`config.mk`:
```
export PLATFORM = asap7
export DESIGN_NAME = csr_hpm_counters
export DESIGN_NICKNAME = d
export VERILOG_FILES = /design/src/rtl/csr_hpm_counters_pkg.sv /design/src/rtl/csr_hpm_counters_slice.sv /design/src/rtl/csr_hpm_counters.sv
export SDC_FILE = /design/constraint.sdc
export NUM_CORES = 2
export LEC_CHECK = 0
export BUFFER_PORTS_ARGS = -buffer_cell BUFx4_ASAP7_75t_R
export CORE_ASPECT_RATIO = 1.4
export CORE_UTILIZATION = 40
export CORNER = BC
export DETAILED_ROUTE_END_ITERATION = 10
export PLACE_DENSITY = 0.6
export SLEW_MARGIN = 40
export SYNTH_ARGS = -nofsm -noshare
export SYNTH_HDL_FRONTEND = slang
export SYNTH_SLANG_ARGS = --single-unit
```
`constraint.sdc`:
```
# times in ps, capacitances in fF
create_clock -name clk -period 620 [get_ports clk]
set_clock_uncertainty 20 [all_clocks]
set_input_delay 124 -clock clk [delete_from_list [all_inputs] [get_ports clk]]
set_output_delay 124 -clock clk [all_outputs]
set_load 1 [all_outputs]
```
`src/rtl/csr_hpm_counters_pkg.sv`:
```
// Shared CSR definitions for the hardware performance monitor block:
// address map constants, funct3 operation encodings, mcountinhibit bit
// positions, the address decode result type and a decode helper.
package csr_hpm_counters_pkg;

   // Address map
   localparam logic [11:0] CSR_MCOUNTINHIBIT  = 12'h320;
   localparam logic [11:0] CSR_MHPMEVENT_BASE = 12'h320;
   localparam logic [11:0] CSR_MCOUNTER_LO    = 12'hB00;
   localparam logic [11:0] CSR_MCOUNTER_HI    = 12'hB80;
   localparam logic [11:0] CSR_COUNTER_LO     = 12'hC00;
   localparam logic [11:0] CSR_COUNTER_HI     = 12'hC80;

   // funct3 encodings: bit 2 selects the immediate operand
   localparam int         OP_IMM_BIT = 2;
   localparam logic [1:0] OP_RW      = 2'b01;
   localparam logic [1:0] OP_RS      = 2'b10;
   localparam logic [1:0] OP_RC      = 2'b11;

   // mcountinhibit bit positions (bit 1, time, is hardwired to 0)
   localparam int INH_CY       = 0;
   localparam int INH_TM       = 1;
   localparam int INH_IR       = 2;
   localparam int INH_HPM_BASE = 3;

   typedef enum logic [1:0] {
      CSR_NONE,
      CSR_INHIBIT,
      CSR_EVENT,
      CSR_COUNTER
   } csr_kind_e;

   // idx: hpm number (0 = mhpmevent3) for CSR_EVENT,
   //      counter slot (0 cycle, 1 instret, 2+i hpm i+3) for CSR_COUNTER
   typedef struct packed {
      csr_kind_e  kind;
      logic       hi;
      logic [4:0] idx;
   } csr_dec_t;

   function automatic csr_dec_t csr_decode(input logic [11:0] addr, input int num_hpm);
      csr_dec_t   d;
      logic [4:0] n;
      d.kind = CSR_NONE;
      d.hi   = 1'b0;
      d.idx  = '0;
      n      = addr[4:0];
      if (addr == CSR_MCOUNTINHIBIT) begin
         d.kind = CSR_INHIBIT;
      end else if (addr[11:5] == CSR_MHPMEVENT_BASE[11:5]) begin
         if (int'(n) >= 3 && int'(n) < num_hpm + 3) begin
            d.kind = CSR_EVENT;
            d.idx  = n - 5'd3;
         end
      end else if ((addr[11:8] == CSR_MCOUNTER_LO[11:8] || addr[11:8] == CSR_COUNTER_LO[11:8])
                   && addr[6:5] == 2'b00) begin
         // 0xB00/0xB80/0xC00/0xC80 windows; bit 7 picks the high half
         d.hi = addr[7];
         if (n == 5'd0) begin
            d.kind = CSR_COUNTER;
            d.idx  = 5'd0;
         end else if (n == 5'd2) begin
            d.kind = CSR_COUNTER;
            d.idx  = 5'd1;
         end else if (int'(n) >= 3 && int'(n) < num_hpm + 3) begin
            d.kind = CSR_COUNTER;
            d.idx  = n - 5'd1;
         end
      end
      return d;
   endfunction

   function automatic logic [31:0] inhibit_mask(input int num_hpm);
      logic [31:0] m;
      m         = '0;
      m[INH_CY] = 1'b1;
      m[INH_IR] = 1'b1;
      for (int i = 0; i < num_hpm; i++) begin
         m[INH_HPM_BASE + i] = 1'b1;
      end
      return m;
   endfunction

endpackage

```
`src/rtl/csr_hpm_counters_slice.sv`:
```
// One performance counter of CNT_WIDTH bits with increment enable,
// separate low/high write ports and a sticky wrap flag.
// Ports:
//   clk, rst_n  clock, async active-low reset
//   inc_en      count up by one this cycle
//   wr_lo/wr_hi load wdata into bits [31:0] / [CNT_WIDTH-1:32]
//   wdata       32-bit write data
//   cnt         counter value
//   ovf         set on wrap from all-ones, cleared by any write
module hpm_counter_slice
   import csr_hpm_counters_pkg::*;
#(
   parameter int CNT_WIDTH = 64
) (
   input  logic                 clk,
   input  logic                 rst_n,
   input  logic                 inc_en,
   input  logic                 wr_lo,
   input  logic                 wr_hi,
   input  logic [31:0]          wdata,
   output logic [CNT_WIDTH-1:0] cnt,
   output logic                 ovf
);

   localparam int HI_W = CNT_WIDTH - 32;

   // A write always wins over a same-cycle increment
   always_ff @(posedge clk or negedge rst_n) begin
      if (!rst_n) begin
         cnt <= '0;
      end else if (wr_lo) begin
         cnt <= {cnt[CNT_WIDTH-1:32], wdata};
      end else if (wr_hi) begin
         cnt <= {wdata[HI_W-1:0], cnt[31:0]};
      end else if (inc_en) begin
         cnt <= cnt + CNT_WIDTH'(1);
      end
   end

   // Clearing by a write takes priority over a coincident wrap
   always_ff @(posedge clk or negedge rst_n) begin
      if (!rst_n) begin
         ovf <= 1'b0;
      end else if (wr_lo || wr_hi) begin
         ovf <= 1'b0;
      end else if (inc_en && (&cnt)) begin
         ovf <= 1'b1;
      end
   end

endmodule

```
`src/rtl/csr_hpm_counters.sv`:
```
// Machine performance counters: mcycle, minstret, NUM_HPM mhpmcounters with
// their mhpmevent selectors, and mcountinhibit. Accessible by CSR
// instructions in EX and by a debug monitor port.
// Ports:
//   clk, rst_n                  clock, async active-low reset
//   cmd_csr_ex, csr_ofs_ex,
//   csr_op2_ex, csr_uimm_ex,
//   rs1_sel, stall              CSR instruction in EX
//   retire, event_in            counting conditions
//   csr_rd_data, csr_hit        read data / decode hit for selected address
//   hpm_ovf                     sticky wrap flags per counter
//   csr_radr_en_mon, ...        monitor read/write port
//   csr_rdata_mon               monitor read data (same as csr_rd_data)
module csr_hpm_counters
   import csr_hpm_counters_pkg::*;
#(
   parameter int NUM_HPM   = 4,
   parameter int CNT_WIDTH = 64,
   parameter int NUM_EVT   = 8
) (
   input  logic                 clk,
   input  logic                 rst_n,
   input  logic                 cmd_csr_ex,
   input  logic [11:0]          csr_ofs_ex,
   input  logic [2:0]           csr_op2_ex,
   input  logic [4:0]           csr_uimm_ex,
   input  logic [31:0]          rs1_sel,
   input  logic                 stall,
   input  logic                 retire,
   input  logic [NUM_EVT-1:0]   event_in,
   output logic [31:0]          csr_rd_data,
   output logic                 csr_hit,
   output logic [NUM_HPM+1:0]   hpm_ovf,
   input  logic                 csr_radr_en_mon,
   input  logic [11:0]          csr_radr_mon,
   input  logic                 csr_we_mon,
   input  logic [11:0]          csr_wadr_mon,
   input  logic [31:0]          csr_wdata_mon,
   output logic [31:0]          csr_rdata_mon
);

   localparam int          NCNT     = NUM_HPM + 2;
   localparam logic [31:0] INH_MASK = inhibit_mask(NUM_HPM);

   logic [NCNT*CNT_WIDTH-1:0] cnt_flat;
   logic [NUM_HPM*5-1:0]      evt_flat;
   logic [31:0]               inhibit;

   logic [11:0] sel_addr;
   csr_dec_t    sel_dec;
   csr_dec_t    ex_dec;
   csr_dec_t    mon_dec;
   csr_dec_t    wr_dec;
   logic        ex_ro;
   logic [31:0] sel_rdata;
   logic [31:0] operand;
   logic [31:0] ex_cur;
   logic [31:0] ex_wdata;
   logic [31:0] wdata;
   logic        ex_we;
   logic        mon_we;
   logic        wr_en;
   logic [NUM_HPM-1:0] evt_hit;
   logic [NCNT-1:0]    cond;

   function automatic logic [31:0] read_val(
      input csr_dec_t                  d,
      input logic [NCNT*CNT_WIDTH-1:0] cnts,
      input logic [NUM_HPM*5-1:0]      evts,
      input logic [31:0]               inh
   );
      logic [31:0]          v;
      logic [CNT_WIDTH-1:0] c_val;
      v     = '0;
      c_val = '0;
      case (d.kind)
         CSR_INHIBIT: v = inh;
         CSR_EVENT: begin
            for (int i = 0; i < NUM_HPM; i++) begin
               if (d.idx == 5'(i)) v = {27'd0, evts[i*5 +: 5]};
            end
         end
         CSR_COUNTER: begin
            for (int c = 0; c < NCNT; c++) begin
               if (d.idx == 5'(c)) c_val = cnts[c*CNT_WIDTH +: CNT_WIDTH];
            end
            v = d.hi ? 32'(c_val[CNT_WIDTH-1:32]) : c_val[31:0];
         end
         default: v = '0;
      endcase
      return v;
   endfunction

   // Read address priority: monitor read, monitor write, instruction
   always_comb begin
      sel_addr = csr_ofs_ex;
      if (csr_radr_en_mon) begin
         sel_addr = csr_radr_mon;
      end else if (csr_we_mon) begin
         sel_addr = csr_wadr_mon;
      end
   end

   assign sel_dec       = csr_decode(sel_addr, NUM_HPM);
   assign ex_dec        = csr_decode(csr_ofs_ex, NUM_HPM);
   assign mon_dec       = csr_decode(csr_wadr_mon, NUM_HPM);
   assign ex_ro         = (csr_ofs_ex[11:8] == CSR_COUNTER_LO[11:8]);
   assign sel_rdata     = read_val(sel_dec, cnt_flat, evt_flat, inhibit);
   assign csr_rd_data   = sel_rdata;
   assign csr_rdata_mon = sel_rdata;
   assign csr_hit       = (sel_dec.kind != CSR_NONE);

   // The instruction's read-modify-write uses its own address, independent
   // of whatever the monitor is reading this cycle.
   always_comb begin
      operand  = csr_op2_ex[OP_IMM_BIT] ? {27'd0, csr_uimm_ex} : rs1_sel;
      ex_cur   = read_val(ex_dec, cnt_flat, evt_flat, inhibit);
      ex_wdata = operand;
      case (csr_op2_ex[1:0])
         OP_RW:   ex_wdata = operand;
         OP_RS:   ex_wdata = operand | ex_cur;
         OP_RC:   ex_wdata = ~operand & ex_cur;
         default: ex_wdata = operand;
      endcase
   end

   always_comb begin
      ex_we  = cmd_csr_ex && !stall && (ex_dec.kind != CSR_NONE) && !ex_ro
               && (csr_op2_ex[1:0] != 2'b00);
      mon_we = csr_we_mon && !ex_we && (mon_dec.kind != CSR_NONE);
      wr_en  = ex_we || mon_we;
      wr_dec = ex_we ? ex_dec : mon_dec;
      wdata  = ex_we ? ex_wdata : csr_wdata_mon;
   end

   always_ff @(posedge clk or negedge rst_n) begin
      if (!rst_n) begin
         inhibit <= '0;
      end else if (wr_en && wr_dec.kind == CSR_INHIBIT) begin
         inhibit <= wdata & INH_MASK;
      end
   end

   always_ff @(posedge clk or negedge rst_n) begin
      if (!rst_n) begin
         evt_flat <= '0;
      end else begin
         for (int i = 0; i < NUM_HPM; i++) begin
            if (wr_en && wr_dec.kind == CSR_EVENT && wr_dec.idx == 5'(i)) begin
               evt_flat[i*5 +: 5] <= wdata[4:0];
            end
         end
      end
   end

   // Selector 0 or beyond NUM_EVT matches no event bit, so never counts
   always_comb begin
      evt_hit = '0;
      for (int i = 0; i < NUM_HPM; i++) begin
         for (int k = 0; k < NUM_EVT; k++) begin
            if (evt_flat[i*5 +: 5] == 5'(k + 1) && event_in[k]) evt_hit[i] = 1'b1;
         end
      end
   end

   assign cond = {evt_hit, retire, 1'b1};

   for (genvar c = 0; c < NCNT; c++) begin : g_cnt
      localparam int INH_BIT = (c == 0) ? INH_CY : ((c == 1) ? INH_IR : INH_HPM_BASE + c - 2);
      logic inc_en;
      logic wr_lo;
      logic wr_hi;

      assign inc_en = cond[c] && !inhibit[INH_BIT];
      assign wr_lo  = wr_en && wr_dec.kind == CSR_COUNTER && wr_dec.idx == 5'(c) && !wr_dec.hi;
      assign wr_hi  = wr_en && wr_dec.kind == CSR_COUNTER && wr_dec.idx == 5'(c) && wr_dec.hi;

      hpm_counter_slice #(
         .CNT_WIDTH(CNT_WIDTH)
      ) u_slice (
         .clk   (clk),
         .rst_n (rst_n),
         .inc_en(inc_en),
         .wr_lo (wr_lo),
         .wr_hi (wr_hi),
         .wdata (wdata),
         .cnt   (cnt_flat[c*CNT_WIDTH +: CNT_WIDTH]),
         .ovf   (hpm_ovf[c])
      );
   end

endmodule

```
==> run metrics <==
routability cong. between 0.7 and 0.8; DRT iter0 DRCs 1837; # setup viols final 0; worst hold slack 21.7 ps; IO Pins around 190; Initial Utilization 40.2%; synthesized instance count ~4300; hpwl dp roughly 19 mm; setup ws final 2.06 ps; Cell Area, Placed between 500 and 600 sq um; vias 52900; Yosys reg bits 416; Routed Antenna Nets 0; share of layout cells above drive strength 1 30.3%; post-synth top area share 29.3%; Synth warnings 1; final hold violations 0; later-pin clock latency in the skew report about 76 ps; startpoint type of the worst setup path primary input; CTS Hold Bufs 0; Fill cells between 7000 and 8000; clk root buf BUFx16f; setup bufs post-CTS 0; worst path cell trace BUFx4 > BUFx3 > NAND2x1 > OA211x2 > OR4x1 > XNOR2x2 > OR5x1 > BUFx6f > BUFx3 > AO221x1 > OA211x2 > AO21x1 > AOI21x1 > BUFx4; Max FO, Critical Path 26; iteration count of the initial detailed-routing pass 9; Final Critical Period 618 ps; htree depth 1; Area Growth Syn to Fin 10.7%; final WL between 20 and 25 mm; full die area 1500 sq um; Worst Path Required about 480 ps; top post-synthesis cells by area DFFASRHQNx1 29%, AO21x1 8.2%, BUFx2 5.5%, OR3x1 4.8%, OA211x2 3.7%; Max Cap Violations 0; die width about 33 microns; Rows 160; fin area between 500 and 600 sq um; commonest cells after routing, fill and taps aside 504 x AO21x1, 416 x DFFASRHQNx1, 416 x TIEHIx1; largest net degree at the start of global routing ~90; commonest non-fill, non-tap cell in the layout AO21x1; peak supply drop between 2 and 3 mV; CTS Sinks roughly 420; RSZ-0062 raised after global routing no; CP Class in2out; top_reg_cell synth DFFASRHQNx1; Worst path slowest cell OR5x1; Max Fclk between 1.5 and 2 GHz; aggregate global-route resource usage a little under a fifth; power per cell area 3740 nW/um^2; Mapped Area approximately 540 sq um; number of global-route vias before repair ~42000; CTS tree built; Avg Cell Area, Syn 0.126 sq um; post-synth top area cell DFFASRHQNx1; Slew Limit Fails 0; global-route wire length before repair between 30 and 40 mm; grt total ovfl 0; ys async rst share 100%; outcome finished clean; Final period util roughly 100%; Overall Power 2.22 mW; # DRC 0; synth unique cells 49; Data arrival, critical path 474 ps; Slowest Stage Delay on Critical Path 43 ps; Routed WL per cell about 4.7 microns; cts bufs inserted 23; Clock transition at path regs 16 ps; core area 1340 sq um; Seq/Total Area, Yosys between 20% and 30%; leakage power approximately 380 nW; IO Port Bufs 193; critical path endpoint category output pin; Die H between 40 and 50 microns; maximum clock path buffer count 3; diode count 0; vias per cell 10.3; layout net count between 4000 and 5000; post-placement setup slack roughly 10 ps; Max-slew headroom 45.5%; Worst Tran Pin Value about 170 ps; Fin Setup TNS 0 ps; Hold Crit Class reg2reg
[metrics by stage]
stage | utilization (%) | instances
3_5_place_dp | 43.5 | 5090
2_1_floorplan | - | 4678
3_3_place_gp | 43.5 | 5089
4_1_cts | 44.4 | 5132
6_report | 44.5 | 5135
5_1_grt | 44.5 | 5135
[layout make-up]
class,instances,area [sq um],area share [%]
multi-input cells,3097,335,56.3
flip-flops and latches,416,158,26.5
repair buffers,430,45.5,7.64
tie cells,416,18.2,3.06
inverters,333,14.6,2.45
well taps,401,11.7,1.97
clock buffers,33,11.2,1.88
clock inverters,9,1.34,0.225
[power by group]
group          leakage (nW)  switching (mW)  internal (mW)
combinational           319           0.259          0.195
clock                  12.1           0.411          0.546
sequential             47.1          0.0716          0.740
[sequential cells by signal, indices dropped and copies added, names as in the netlist]
register and cells:
g_cnt.u_slice.cnt 384, evt_flat 20, g_cnt.u_slice.ovf 6, inhibit 6
[cells by family after synthesis]
kind of cell / count (synthesis) / share of synthesized area [%]
AO/OA/AOI/OAI: 1639 / 35.9
AND/OR/NAND/NOR: 1370 / 23.7
buffers and inverters: 749 / 8.42
flip-flops: 416 / 29.3
XOR/XNOR: 88 / 2.63
other: 1 / 0.00813
[synthesized netlist by cell type (122+ instances only)]
| master | instances |
|---|---|
| AO21x1 | 505 |
| DFFASRHQNx1 | 416 |
| BUFx2 | 403 |
| INVx1 | 332 |
| OR3x1 | 293 |
| OA21x2 | 186 |
| AND2x2 | 180 |
| OA211x2 | 172 |
| NOR2x1 | 162 |
| NAND2x1 | 144 |
| AND3x1 | 141 |
| OR4x1 | 131 |
| OAI21x1 | 127 |
| OR2x2 | 122 |
[routing by layer]
metal	vias to the layer above	track usage (%)	part of all wire, %	wire, microns
M1	16600	-	-	-
M2	29000	37.9	29	7050
M3	6186	37.5	47	11500
M4	995	7.18	16	3850
M5	74	7.51	7.0	1700
M6	20	0.472	0.40	97
M7	-	0.545	0.33	79
[what timing repair did]
action / in CTS / in global routing
endpoints found under the hold margin: 0 / 0
endpoints found under the setup margin: 0 / 18
gates resized for setup: 0 / 7
[final timing paths]
check,startpoint,to,slack (ps),depth (start not counted)
min in group asynchronous,rst_n,g_cnt[2].u_slice.ovf,35,1
max in group asynchronous,rst_n,g_cnt[5].u_slice.cnt[4],402,3
worst min register to register,g_cnt[3].u_slice.ovf,g_cnt[3].u_slice.ovf,22,1
worst max register to register,g_cnt[0].u_slice.cnt[1],g_cnt[0].u_slice.ovf,149,9
worst max-delay path,csr_we_mon,csr_rdata_mon[15],2,14
worst min-delay path,g_cnt[3].u_slice.ovf,g_cnt[3].u_slice.ovf,22,1
[critical path: cells and delay by family]
kind                   cells  cell delay, ps
buffers and inverters      5             108
XOR/XNOR                   1              22
AO/OA/AOI/OAI              5             126
AND/OR/NAND/NOR            3              80
No activity file was read; power rests on OpenSTA's default activity.
